### config.mk
export PLATFORM = ihp-sg13g2
export DESIGN_NAME = regdump_uart_tx
export DESIGN_NICKNAME = d
export VERILOG_FILES = /design/src/rtl/regdump_pkg.sv /design/src/rtl/uart_tx_byte.sv /design/src/rtl/regdump_uart_tx.sv
export SDC_FILE = /design/constraint.sdc
export NUM_CORES = 1
export LEC_CHECK = 0
export BUFFER_PORTS_ARGS = -buffer_cell sg13g2_buf_2
export CAP_MARGIN = 40
export CORE_MARGIN = 35
export CORE_UTILIZATION = 55
export DETAILED_ROUTE_END_ITERATION = 8
export GPL_ROUTABILITY_DRIVEN = 0
export PLACE_DENSITY = 0.81
export SKIP_CTS_REPAIR_TIMING = 1
export SLEW_MARGIN = 5
export SYNTH_ARGS = -nofsm -noshare
export SYNTH_HDL_FRONTEND = slang
export SYNTH_SLANG_ARGS = --single-unit
### constraint.sdc
create_clock -name clk -period 2.2 [get_ports clk]
set_input_delay 0.22 -clock clk [delete_from_list [all_inputs] [get_ports clk]]
set_output_delay 0.22 -clock clk [all_outputs]
set_load 0.005 [all_outputs]
### src/rtl/regdump_pkg.sv
// regdump_pkg: shared types, constants and helpers for the register-dump UART.
//   state_t         - dump FSM states
//   tx_req_t        - byte request from the dump FSM to the byte transmitter
//   HALT_INSTR      - `jal x0,0` encoding, the self-loop a finished program sits in
//   ASCII_*         - characters used in the dump text
//   nibble_to_ascii - 4-bit value -> lowercase hex ASCII digit
package regdump_pkg;

   typedef enum logic [2:0] {
      IDLE,
      CAPTURE,
      SEND,
      NEXT,
      FINISH
   } state_t;

   typedef struct packed {
      logic       load;
      logic [7:0] data;
   } tx_req_t;

   localparam logic [31:0] HALT_INSTR = 32'h0000_006F;
   localparam logic [7:0]  ASCII_0    = 8'h30;
   localparam logic [7:0]  ASCII_A_LC = 8'h61;
   localparam logic [7:0]  ASCII_LF   = 8'h0A;

   function automatic logic [7:0] nibble_to_ascii(input logic [3:0] n);
      logic [7:0] c;
      if (n < 4'd10) c = ASCII_0 + {4'h0, n};
      else           c = ASCII_A_LC + {4'h0, n} - 8'd10;
      return c;
   endfunction

endpackage

### src/rtl/uart_tx_byte.sv
// uart_tx_byte: one-byte UART 8N1 transmitter.
//   clk       - system clock, rising edge
//   reset     - asynchronous, active-low
//   load      - accept data when ready is high
//   data      - byte to send, LSB first
//   tx        - serial line, idle high
//   byte_done - one-cycle pulse announcing the end of the stop bit
//   ready     - high when no byte is in flight
// Every bit lasts exactly CLKS_PER_BIT cycles; the counters return to zero
// at each bit and byte boundary so nothing carries into the next byte.
module uart_tx_byte #(
   parameter int CLKS_PER_BIT = 104
) (
   input  logic       clk,
   input  logic       reset,
   input  logic       load,
   input  logic [7:0] data,
   output logic       tx,
   output logic       byte_done,
   output logic       ready
);

   localparam int BW = (CLKS_PER_BIT > 1) ? $clog2(CLKS_PER_BIT) : 1;
   localparam logic [BW-1:0] BAUD_LAST = BW'(CLKS_PER_BIT - 1);
   // byte_done fires one cycle ahead of the stop-bit end so that the
   // caller's one-cycle bookkeeping state overlaps the final stop cycle.
   localparam logic [BW-1:0] BAUD_DONE = BW'(CLKS_PER_BIT - 2);

   logic          active;
   logic [BW-1:0] baud_cnt;
   logic [3:0]    bit_cnt;   // 0 = start, 1..8 = data, 9 = stop
   logic [8:0]    frame;     // remaining data bits followed by the stop bit
   logic          bit_end;

   assign bit_end   = (baud_cnt == BAUD_LAST);
   assign ready     = !active;
   assign byte_done = active && (bit_cnt == 4'd9) && (baud_cnt == BAUD_DONE);

   always_ff @(posedge clk or negedge reset) begin
      if (!reset) begin
         active   <= 1'b0;
         baud_cnt <= '0;
         bit_cnt  <= '0;
         frame    <= '1;
         tx       <= 1'b1;
      end else if (!active) begin
         if (load) begin
            active   <= 1'b1;
            tx       <= 1'b0;
            frame    <= {1'b1, data};
            baud_cnt <= '0;
            bit_cnt  <= '0;
         end
      end else if (bit_end) begin
         baud_cnt <= '0;
         if (bit_cnt == 4'd9) begin
            active  <= 1'b0;
            bit_cnt <= '0;
            tx      <= 1'b1;
         end else begin
            bit_cnt <= bit_cnt + 4'd1;
            tx      <= frame[0];
            frame   <= {1'b1, frame[8:1]};
         end
      end else begin
         baud_cnt <= baud_cnt + BW'(1);
      end
   end

endmodule

### src/rtl/regdump_uart_tx.sv
// regdump_uart_tx: dumps x0..x31 over UART as "%08x\n" lines, the same text
// as program/expected/*.mem, so a board run can be diffed without a simulator.
//   clk     - system clock, rising edge
//   reset   - asynchronous, active-low
//   start   - one-cycle dump request, dropped while busy
//   instr   - current fetched instruction, watched for the halt self-loop
//   rd_addr - register-file read address
//   rd_data - combinational register-file read data for rd_addr
//   tx      - UART serial out, idle high
//   busy    - dump in progress
//   done    - a dump completed; cleared by the next trigger
module regdump_uart_tx
   import regdump_pkg::*;
#(
   parameter int CLKS_PER_BIT = 104,
   parameter int HALT_HOLD    = 4,
   parameter bit AUTO_EN      = 1'b1
) (
   input  logic        clk,
   input  logic        reset,
   input  logic        start,
   input  logic [31:0] instr,
   output logic [4:0]  rd_addr,
   input  logic [31:0] rd_data,
   output logic        tx,
   output logic        busy,
   output logic        done
);

   localparam int HW = $clog2(HALT_HOLD + 1);
   localparam logic [HW-1:0] HOLD_MAX = HW'(HALT_HOLD);
   localparam logic [HW-1:0] HOLD_ARM = HW'(HALT_HOLD - 1);

   // ---------------- halt detection ----------------
   logic [HW-1:0] hcnt;
   logic          armed;
   logic          is_halt;
   logic          auto_trig;
   logic          trigger;

   assign is_halt   = (instr == HALT_INSTR);
   assign auto_trig = AUTO_EN && armed && (hcnt == HOLD_ARM) && is_halt;

   // armed drops on an auto trigger and only comes back once the core has
   // left the halt loop, so a single halt episode yields a single dump.
   always_ff @(posedge clk or negedge reset) begin
      if (!reset) begin
         hcnt  <= '0;
         armed <= 1'b1;
      end else begin
         if (!is_halt)              hcnt <= '0;
         else if (hcnt != HOLD_MAX) hcnt <= hcnt + HW'(1);
         if (auto_trig)     armed <= 1'b0;
         else if (!is_halt) armed <= 1'b1;
      end
   end

   // ---------------- dump FSM ----------------
   state_t      state_q, state_d;
   logic [4:0]  rd_addr_q, rd_addr_d;
   logic [31:0] word_q, word_d;
   logic [2:0]  nib_q, nib_d;
   logic        lf_q, lf_d;       // the byte in SEND is the line feed
   logic        busy_q, busy_d;
   logic        done_q, done_d;
   logic [3:0]  cur_nib;
   tx_req_t     req;
   logic        tx_ready;
   logic        byte_done;

   assign trigger = (start || auto_trig) && (state_q == IDLE);
   assign cur_nib = word_q[{nib_q, 2'b00} +: 4];

   always_ff @(posedge clk or negedge reset) begin
      if (!reset) begin
         state_q   <= IDLE;
         rd_addr_q <= '0;
         word_q    <= '0;
         nib_q     <= '0;
         lf_q      <= 1'b0;
         busy_q    <= 1'b0;
         done_q    <= 1'b0;
      end else begin
         state_q   <= state_d;
         rd_addr_q <= rd_addr_d;
         word_q    <= word_d;
         nib_q     <= nib_d;
         lf_q      <= lf_d;
         busy_q    <= busy_d;
         done_q    <= done_d;
      end
   end

   always_comb begin
      state_d   = state_q;
      rd_addr_d = rd_addr_q;
      word_d    = word_q;
      nib_d     = nib_q;
      lf_d      = lf_q;
      busy_d    = busy_q;
      done_d    = done_q;
      req.load  = 1'b0;
      req.data  = lf_q ? ASCII_LF : nibble_to_ascii(cur_nib);
      case (state_q)
         IDLE: begin
            if (trigger) begin
               rd_addr_d = '0;
               busy_d    = 1'b1;
               done_d    = 1'b0;
               state_d   = CAPTURE;
            end
         end
         CAPTURE: begin
            word_d  = rd_data;
            nib_d   = 3'd7;
            lf_d    = 1'b0;
            state_d = SEND;
         end
         SEND: begin
            // ready is low for the whole byte, so this loads exactly once
            req.load = tx_ready;
            if (byte_done) state_d = NEXT;
         end
         NEXT: begin
            if (lf_q) begin
               if (rd_addr_q == 5'd31) begin
                  state_d = FINISH;
               end else begin
                  rd_addr_d = rd_addr_q + 5'd1;
                  state_d   = CAPTURE;
               end
            end else if (nib_q == 3'd0) begin
               lf_d    = 1'b1;
               state_d = SEND;
            end else begin
               nib_d   = nib_q - 3'd1;
               state_d = SEND;
            end
         end
         FINISH: begin
            busy_d  = 1'b0;
            done_d  = 1'b1;
            state_d = IDLE;
         end
         default: state_d = IDLE;
      endcase
   end

   uart_tx_byte #(
      .CLKS_PER_BIT(CLKS_PER_BIT)
   ) u_tx (
      .clk      (clk),
      .reset    (reset),
      .load     (req.load),
      .data     (req.data),
      .tx       (tx),
      .byte_done(byte_done),
      .ready    (tx_ready)
   );

   assign rd_addr = rd_addr_q;
   assign busy    = busy_q;
   assign done    = done_q;

endmodule

* Yosys cells after proc, flatten, opt, wreduce, memory -nomap -nowiden
Cells that the tools add are included.
Word-level totals: bits in registers 72, input bits 67, output and inout port bits 8, logic and storage cells 109
Cells by class: add/subtract/negate cells 8, magnitude comparators 1, equal/unequal tests 21, shifts and indexed selects 1, mux-type cells 45, reduce and logical (&&, ||, !) cells 19
Operator list (number):
- 9-bit 2-to-1 mux | 4
- 32-bit by 7-bit == test with 1-bit output, second input constant | 1
- 32-bit by 6-bit indexed part select with 4-bit output | 1
- 3-bit 2-to-1 mux | 8
- 7-bit 2-to-1 mux | 3
- 4-bit 2-to-1 mux | 4
- 8-bit 2-to-1 mux | 2
- 2-bit inequality test, second input constant | 8
- 1-bit 2-to-1 mux | 15
- 5-bit 2-to-1 mux | 3
- 7-bit == test, second input constant | 2
- 3-bit one-hot mux with 4 select lines | 1
- 5-bit one-hot mux with 2 select lines | 1
- 3-bit by 2-bit == test with 1-bit output, second input constant | 3
- 7-bit by 4-bit adder with 8-bit output, first input constant | 1
- 2-bit nonzero test | 4
- 8-bit by 4-bit subtractor with 8-bit output, second input constant | 1
- 6-bit by 4-bit adder with 7-bit output, first input constant | 1
- 7-bit by 1-bit adder with 7-bit output, second input constant | 1
- 3-bit zero test | 2
- 1-bit one-hot mux with 2 select lines | 3
- 3-bit one-hot mux with 2 select lines | 1
- 2-bit AND reduction | 3
- 3-bit AND reduction | 2
- other kinds (15) | 20

* Depth between registers and ports, before layout
Gate-level depths: netlist of the first run.
word-level depth 7, depth in mapped cells 8, mapped depth without buffers 6

* Modules after synthesis
Synthesis of the first run repeated with hierarchy kept, for this count alone.
Unflattened totals: cells, all modules 339, area, all modules 6673.3 um^2
By module, submodules not included:
- regdump_uart_tx | instances 1, cells each 209, area each 4499.7 um^2
- uart_tx_byte | instances 1, cells each 130, area each 2173.6 um^2

* Worst setup path before layout of the first run
No wires, ideal clock.
path kind flip-flop to flip-flop, from register nib_q[1], to register u_tx.frame[0], library setup time 0.138 ns, data arrival time 1.102 ns, data required time 2.062 ns, slack 0.960 ns, stages on the path, launching flop included 8, buffers on the path 1, clock period less this slack 1.240 ns, cells stage by stage dfrbpq_1 -> buf_16 -> mux2_1 -> mux4_1 -> a221oi_1 -> nor2b_2 -> xor2_1 -> a221oi_1
Between the ends: longest elaborated chain between the ends 7, elaborated cells between the ends (all ways) 9, classes of those cells 3 x add/sub; 1 x order compare; 1 x shift; 4 x mux
RTL lines:
- from (decl) | line regdump_uart_tx.sv:62 | logic [2:0] nib_q, nib_d;
- from (signal assigned) | line regdump_uart_tx.sv:87 | nib_q <= nib_d;
- 32-bit by 6-bit indexed part select with 4-bit output * | line regdump_uart_tx.sv:72 | assign cur_nib = word_q[{nib_q, 2'b00} +: 4];
- 7-bit by 4-bit adder with 8-bit output | line regdump_pkg.sv:30 | else c = ASCII_A_LC + {4'h0, n} - 8'd10;
- 8-bit by 4-bit subtractor with 8-bit output | line regdump_pkg.sv:30
- 8-bit 2-to-1 mux * | line regdump_pkg.sv:29 | if (n < 4'd10) c = ASCII_0 + {4'h0, n};
- 8-bit 2-to-1 mux * | line regdump_uart_tx.sv:103 | req.data = lf_q ? ASCII_LF : nibble_to_ascii(cur_nib);
- 9-bit 2-to-1 mux * | line uart_tx_byte.sv:47 | if (load) begin
- 9-bit 2-to-1 mux * | line uart_tx_byte.sv:46 | end else if (!active) begin
- to (signal assigned) | line uart_tx_byte.sv:50 | frame <= {1'b1, data};
- to (signal assigned) | line uart_tx_byte.sv:63 | frame <= {1'b1, frame[8:1]};
- to (decl) | line uart_tx_byte.sv:32 | logic [8:0] frame;
Mark *: on every way between the ends. The rest lies on a longest branch, timed or not. The select of a mux whose other input is x is not followed. A chain may end at the register's enable or synchronous reset.

* Final worst setup path of the first run
from register nib_q[2], to register u_tx.frame[0]
Same word-level chain as after synthesis.

==> results of run 1 <==
cell usage after synthesis (all sizes together):
cell    number  area [um^2]
mux4         5          191
dfrbpq      71         3480
buf         13          207
nor2b       13          122
nand4        5         54.4
nand2       17          123
a221oi       4         58.1
and2         9         83.5
nor4         9          120
inv         22          120
xor2         4         58.1
xnor2        4         58.1
nand3        5         45.4
mux2        41          744
nand3b       4         50.8
nand2b      11         99.8
a22oi        9         97.6
and3         5         63.5
o21ai       20          181
a21oi       23          225
or2          3         27.2
nor2        18          131
nor3         9         88.9
a21o         4         50.8
per-layer routing:
metal | routed length [um] | part of all wire | track usage
Metal2 | 6780 | 0.53 | 0.138
Metal3 | 5840 | 0.45 | 0.0918
Metal4 | 222 | 0.017 | 0
Metal5 | 0 | 0 | 0
placed cells by master (no fill, tap or decap), drive strengths merged:
master / n
a21o: 4
a21oi: 23
a221oi: 4
a22oi: 9
and2: 9
and3: 5
buf: 116
dfrbpq: 71
inv: 31
mux2: 41
mux4: 5
nand2: 17
nand2b: 11
nand3: 5
nand3b: 4
nand4: 5
nor2: 18
nor2b: 13
nor3: 9
nor4: 9
o21ai: 20
or2: 3
xnor2: 4
xor2: 4
worst paths after layout:
path,end,slack (ns),cells after the start
worst max-delay path,u_tx.frame[0]$_DFFE_PN1P_,0.60,7
worst min register to register,u_tx.frame[5]$_DFFE_PN1P_,0.29,2
worst max register to register,u_tx.frame[0]$_DFFE_PN1P_,0.60,7
max in group asynchronous,word_q[29]$_DFFE_PN0P_,1.35,4
worst min-delay path,word_q[18]$_DFFE_PN0P_,0.08,2
min in group asynchronous,nib_q[1]$_DFFE_PN0P_,0.30,2
registers in the layout (all words and copies together) (netlist names):
name / cells
hcnt: 3
word_q: 32
nib_q: 3
u_tx.bit_cnt: 4
armed: 1
u_tx.active: 1
u_tx.tx: 1
u_tx.frame: 8
rd_addr: 5
u_tx.baud_cnt: 7
done: 1
state_q: 3
busy: 1
lf_q: 1
critical path: cells and delay by family (launching register included):
family                    cells  cell delay [ns]
xor gates and xnor gates      1             0.12
AOI/OAI and AO/OA             1             0.13
buffers and inverters         1             0.27
and+or+nand+nor               2             0.22
muxes                         2             0.43
DFF                           1             0.27
through the flow:
step                      worst slack (ns)  area [um^2]  power (mW)  cells  hold WS [ns]
after floorplan                      0.960         6480        1.77    328         0.260
after global placement               0.710         7130        1.84    414         0.273
after detailed placement             0.631         7130        1.84    414         0.278
after CTS                            0.607         7570        2.75    440        0.0653
after global routing                 0.532         7570        2.82    440        0.0547
final                                0.599         7570        2.74    440        0.0807
power by group:
part,internal (mW),total (mW),switching (mW)
registers,1.71,1.73,0.0136
logic,0.0607,0.104,0.0435
clock network,0.559,0.913,0.354
layout make-up:
class | instances | share of cell area
multi-input cells | 222 | 0.353
flip-flops and latches | 71 | 0.460
inverters | 22 | 0.0158
clock inverters | 9 | 0.00647
repair buffers | 99 | 0.113
clock buffers | 17 | 0.0518
cell families (layout without fill, tap and decap cells):
kind of cell	Yosys count	count (layout)	share of synthesized area
simple gates	108	108	0.156
flops	71	71	0.537
compound gates	60	60	0.0946
mux	46	46	0.144
buf+inv	35	147	0.0504
xor+xnor	8	8	0.0179
==> impl_results.md, run 1 <==
- Total gr overflow: 0
- Fin util: 0.683
- Crit. End Element: flip-flop
- CTS root buffer: buf_4
- CTS Buf Count: 17
- Share of cells above drive strength 1: 0.230
- Critical Path, Cell by Cell: buf_1 -> mux4_1 -> mux2_1 -> or2_1 -> nor2b_2 -> xor2_1 -> a221oi_1
- Hold Crit Start: rd_data[18]
- RSZ-0062 raised after global routing: false
- FF+latch area: 3480 um^2
- Initial Util: 0.585
- Type of the worst min-delay path: primary input to flip-flop
- CORE AREA: 11100 um^2
- Max-cap viol count: 0
- Worst-Margin Slew: 0.331 ns
- Max-fanout violation count: 1
- WL final: 12.8 mm
- Maximum vdd drop: 5430 uV
- Slowest-stage cell, CP: mux4_1
- Reg2Reg Launch Point: nib_q[2]$_DFFE_PN0P_
- First-pass GRT wire length: 19.8 mm
- Via count: 2751
- Worst-Skew Late Latency: 0.33 ns
- TNS Setup: 0 ns
- Initial antenna violation count: 0
- Mapped cell area: 6480 um^2
- CTS tree: done
- Max incr delay on CP: 0.29 ns
- Fillers: 506
- Post-synthesis register bit count: 71
- Largest net degree at the start of global routing: 17
- Final #Nets: 500
- Critical Path Start: nib_q[2]$_DFFE_PN0P_
- Fmax: 625 MHz
- Vias in the first global route: 2795
- LEAKAGE: 271 nW
- # port buffers: 74
- Crit Path Class: flip-flop to flip-flop
- Iter 0 DRT Violations: 155
- Antenna viol nets, final: 0
- Routed len/inst: 29.2 um
- Worst path required time: 2.38 ns
- Final Hold Viols: 0
- Number of remaining DRC errors: 0
- Total track usage: 0.0563
- Sequential area share after synthesis: 0.537
- Drt pass-1 iters: 4
- Synth Net Count: 395
- # rows: 27
- Tapcell Cnt: 0
- Die X: 179 um
- Synth Warn #: 1
- Number of I/O pins: 75
- Clock Skews: 0.00365 ns
- Crit path DAT: 1.79 ns
- # setup viols final: 0
- Run status: finished with violations
- Clock tree buffer depth: 2
- Ant. Diodes: 0
- Slew HR: 0.868
- DIE HEIGHT: 179 um
- Die area: 31900 um^2
- CTS H-Tree Depth: 4
- Worst-path clk slew: 0.03 ns
- Netlist cell types: 33
- Area Overhead vs Synth: 16.8%
- Tcrit/Tclk final: 0.728
- Worst-path maximum fanout: 8
- Clock Sinks: 71
- Worst setup SP type: flip-flop
- Failing checks: max-fanout violations
- Pwr dens: 362 nW/um^2
- Gate count of the mapped netlist: 328
- Crit path time final: 1.60 ns
- Area of the multi-input gates: 2670 um^2
- Syn avg cell area: 19.7 um^2
- Final Max Tran Viols: 0
- Avg Vias per Cell: 6.25
- Hpwl dp: 10.2 mm
Note: power is estimated with default switching activity, not from simulation.
==> run 2, diff against run 1 <==
Settings changed: ABC_AREA from default to 1, CORE_UTILIZATION 55 to 50, PLACE_DENSITY 0.81 to 0.77.
Clock period 2.2 ns to 1.3 ns, I/O delays scaled along.
==> run 2 against run 1 <==
Net effect: the run still ends with max-fanout violations unresolved; combinational power increased to 19 times the previous value; flip-flop and latch count stayed put; largest power group unchanged; die area grew 6.9%.
==> impl_results.md, run 2 <==
- Run status: finished with violations
- Failing checks: max-fanout violations
- Largest net degree at the start of global routing: 17
- Crit path time final: 1.20 ns
- Worst-Margin Slew: 0.251 ns
- Worst-path maximum fanout: 4
- Count leader, synth: nand2_1
- Slack of the worst reg-to-reg path: 0.10 ns
- Final Cell Area: 8420 um^2
- Max-cap viol count: 0
- Main synth FF type: dfrbpq_1
- Initial Util: 0.524
- RSZ-0062 raised after global routing: false
- Worst path required time: 1.50 ns
- Crit Path Class: flip-flop to flip-flop
- CTS H-Tree Depth: 4
- Drt pass-1 iters: 4
- Fmax: 834 MHz
- Die X: 185 um
- Dpl ws: 0.0956 ns
- Crit. End Element: flip-flop
- Share of the synthesized area in the top cell type: 0.530
- Most flops, register: word_q
- CTS Buf Count: 17
- GRT Metal4 Usage: 0
- Share of cells above drive strength 1: 0.222
- Metal3 usage: 0.0786
- Synth Net Count: 485
- Worst-Skew Late Latency: 0.33 ns
- Metal2 Resource Use GR: 0.138
- First-pass GRT wire length: 20.0 mm
- WL final: 13.9 mm
- CTS root buffer: buf_4
- Pwr dens: 945 nW/um^2
- TNS Setup: 0 ns
- Total gr overflow: 0
- Antenna viol nets, final: 0
- Worst hold path cell count: 6
- Via count: 3233
- Clock tree buffer depth: 2
- Area Overhead vs Synth: 28.4%
- Hold Crit Start: instr[23]
- Clock Skews: 0.00356 ns
- Synth area leaders: dfrbpq_1 53%, nand2_1 8.0%, mux2_1 6.4%, nor2_1 6.1%, o21ai_1 4.8%
- Worst Hold End: hcnt[2]$_DFFE_PN0P_
- # port buffers: 74
- Type of the worst min-delay path: primary input to flip-flop
- Dpl cells: 521
- Die area: 34100 um^2
- Reg2Reg Launch Point: state_q[2]$_DFFE_PN0P_
- Gate count of the mapped netlist: 418
- Crit path DAT: 1.40 ns
- Dpl cell area: 7410 um^2
- Worst-path clk slew: 0.03 ns
- Ant. Diodes: 0
- Post-synthesis register bit count: 71
- Number of remaining DRC errors: 0
- Worst Slack Setup Final: 0.101 ns
- CTS tree: done
- Sequential area share after synthesis: 0.530
- Commonest non-fill, non-tap cell in the layout: buf_2
- Final Hold Viols: 0
- Avg Vias per Cell: 5.57
- Netlist cell types: 31
- Worst setup SP type: flip-flop
- Hpwl dp: 10.7 mm
- Routed len/inst: 23.9 um
- Tcrit/Tclk final: 0.922
- Vias in the first global route: 3028
- Post-route insts no fill: 580
- Max-fanout violation count: 1
- Iter 0 DRT Violations: 145
- Initial antenna violation count: 0
- Tapcell Cnt: 0
- Total track usage: 0.0525
- # setup viols final: 0
- Clock Sinks: 71
- Max FFs per register: 32
- CORE AREA: 12500 um^2
- R2R depth: 10
- GRT busiest layer: Metal2
- LEAKAGE: 316 nW
- Final #Nets: 640
- Mapped cell area: 6560 um^2
- Final Max Tran Viols: 0
- Syn avg cell area: 15.7 um^2
- Synth Warn #: 1
- DIE HEIGHT: 185 um
- Yosys top cell by area: dfrbpq_1
- Maximum vdd drop: 14500 uV
- # rows: 29
- Largest registers: word_q: 32 flops, u_tx.frame: 8 flops, u_tx.baud_cnt: 7 flops
- Slew HR: 0.900
- Number of I/O pins: 75
- Reg-to-Reg End: u_tx.bit_cnt[3]$_DFFE_PN0P_
- Top cells by count, synth: 72 x nand2_1, 71 x dfrbpq_1, 55 x nor2_1
- Commonest cells after routing, fill and taps aside: 80 x buf_2, 71 x nand2_1, 70 x dfrbpq_1, 56 x inv_1, 51 x nor2_1
run 2: cell types whose count changed after synthesis, sizes merged, moves of 8 or more:
cell | previous run | this run
mux2 | 41 | 23
inv | 22 | 55
o21ai | 20 | 35
nand2 | 17 | 74
and2 | 9 | 1
nand3 | 5 | 27
nor2 | 18 | 61
run 2: how the worst max path moves through the flow:
stage,depth (start not counted),start,to,slack [ns]
floorplan,10,u_tx.baud_cnt[0]$_DFFE_PN0P_,u_tx.frame[4]$_DFFE_PN1P_,0.21
global placement,11,u_tx.baud_cnt[0]$_DFFE_PN0P_,u_tx.bit_cnt[3]$_DFFE_PN0P_,0.12
detailed placement,12,nib_q[2]$_DFFE_PN0P_,u_tx.frame[0]$_DFFE_PN1P_,0.1
CTS,11,u_tx.baud_cnt[0]$_DFFE_PN0P_,u_tx.bit_cnt[3]$_DFFE_PN0P_,0.08
global route,12,nib_q[2]$_DFFE_PN0P_,u_tx.frame[1]$_DFFE_PN1P_,0.00002
finish,10,state_q[2]$_DFFE_PN0P_,u_tx.bit_cnt[3]$_DFFE_PN0P_,0.10
run 2: worst max-delay path, cell delays in order, from the launching register on:
cell and delay (ns):
dfrbpq_1 0.20, inv_2 0.06, nand2_2 0.07, nor2_1 0.12, nor2_2 0.09, nor2_2 0.10
buf_1 0.10, inv_2 0.05, nor2b_2 0.08, nand3_1 0.11, a22oi_1 0.08
run 2: cell families (layout without fill, tap and decap cells):
kind of cell | after synthesis | count (layout) | synth area share
mux | 23 | 23 | 0.0636
buf+inv | 65 | 227 | 0.0689
compound gates | 61 | 61 | 0.0890
xor+xnor | 1 | 1 | 0.00221
flops | 71 | 71 | 0.530
simple gates | 197 | 197 | 0.246
run 2: cell type report:
| cell class | instances | area [um^2] |
|---|---|---|
| clock buffer | 17 | 392 |
| clock inverter | 9 | 49.0 |
| fill | 613 | 4100 |
| inverter | 55 | 318 |
| multi-input combinational | 282 | 2660 |
| sequential | 71 | 3480 |
| timing repair buffer | 146 | 1530 |
run 2: stage by stage:
stage / hold WS, ns / util / power (mW)
floorplan: 0.227 / - / 5.74
finish: 0.113 / 0.673 / 7.96
detailed placement: 0.271 / 0.592 / 6.33
CTS: -0.0558 / 0.627 / 7.89
global route: 0.104 / 0.673 / 8.38
global placement: 0.264 / 0.592 / 6.26
run 2: layer usage:
metal | part of all wire | routed length [um] | vias to the layer above
Metal5 | 0.0016 | 22 | -
Metal4 | 0.025 | 350 | 4
Metal3 | 0.39 | 5380 | 63
Metal2 | 0.59 | 8120 | 1438
Metal1 | - | - | 1728
run 2: power breakdown:
group          total, mW  switching (mW)  internal (mW)
clock network       1.54           0.589          0.947
registers           4.41           0.311           4.10
logic               2.01            1.03          0.982
total               7.96            1.93           6.03
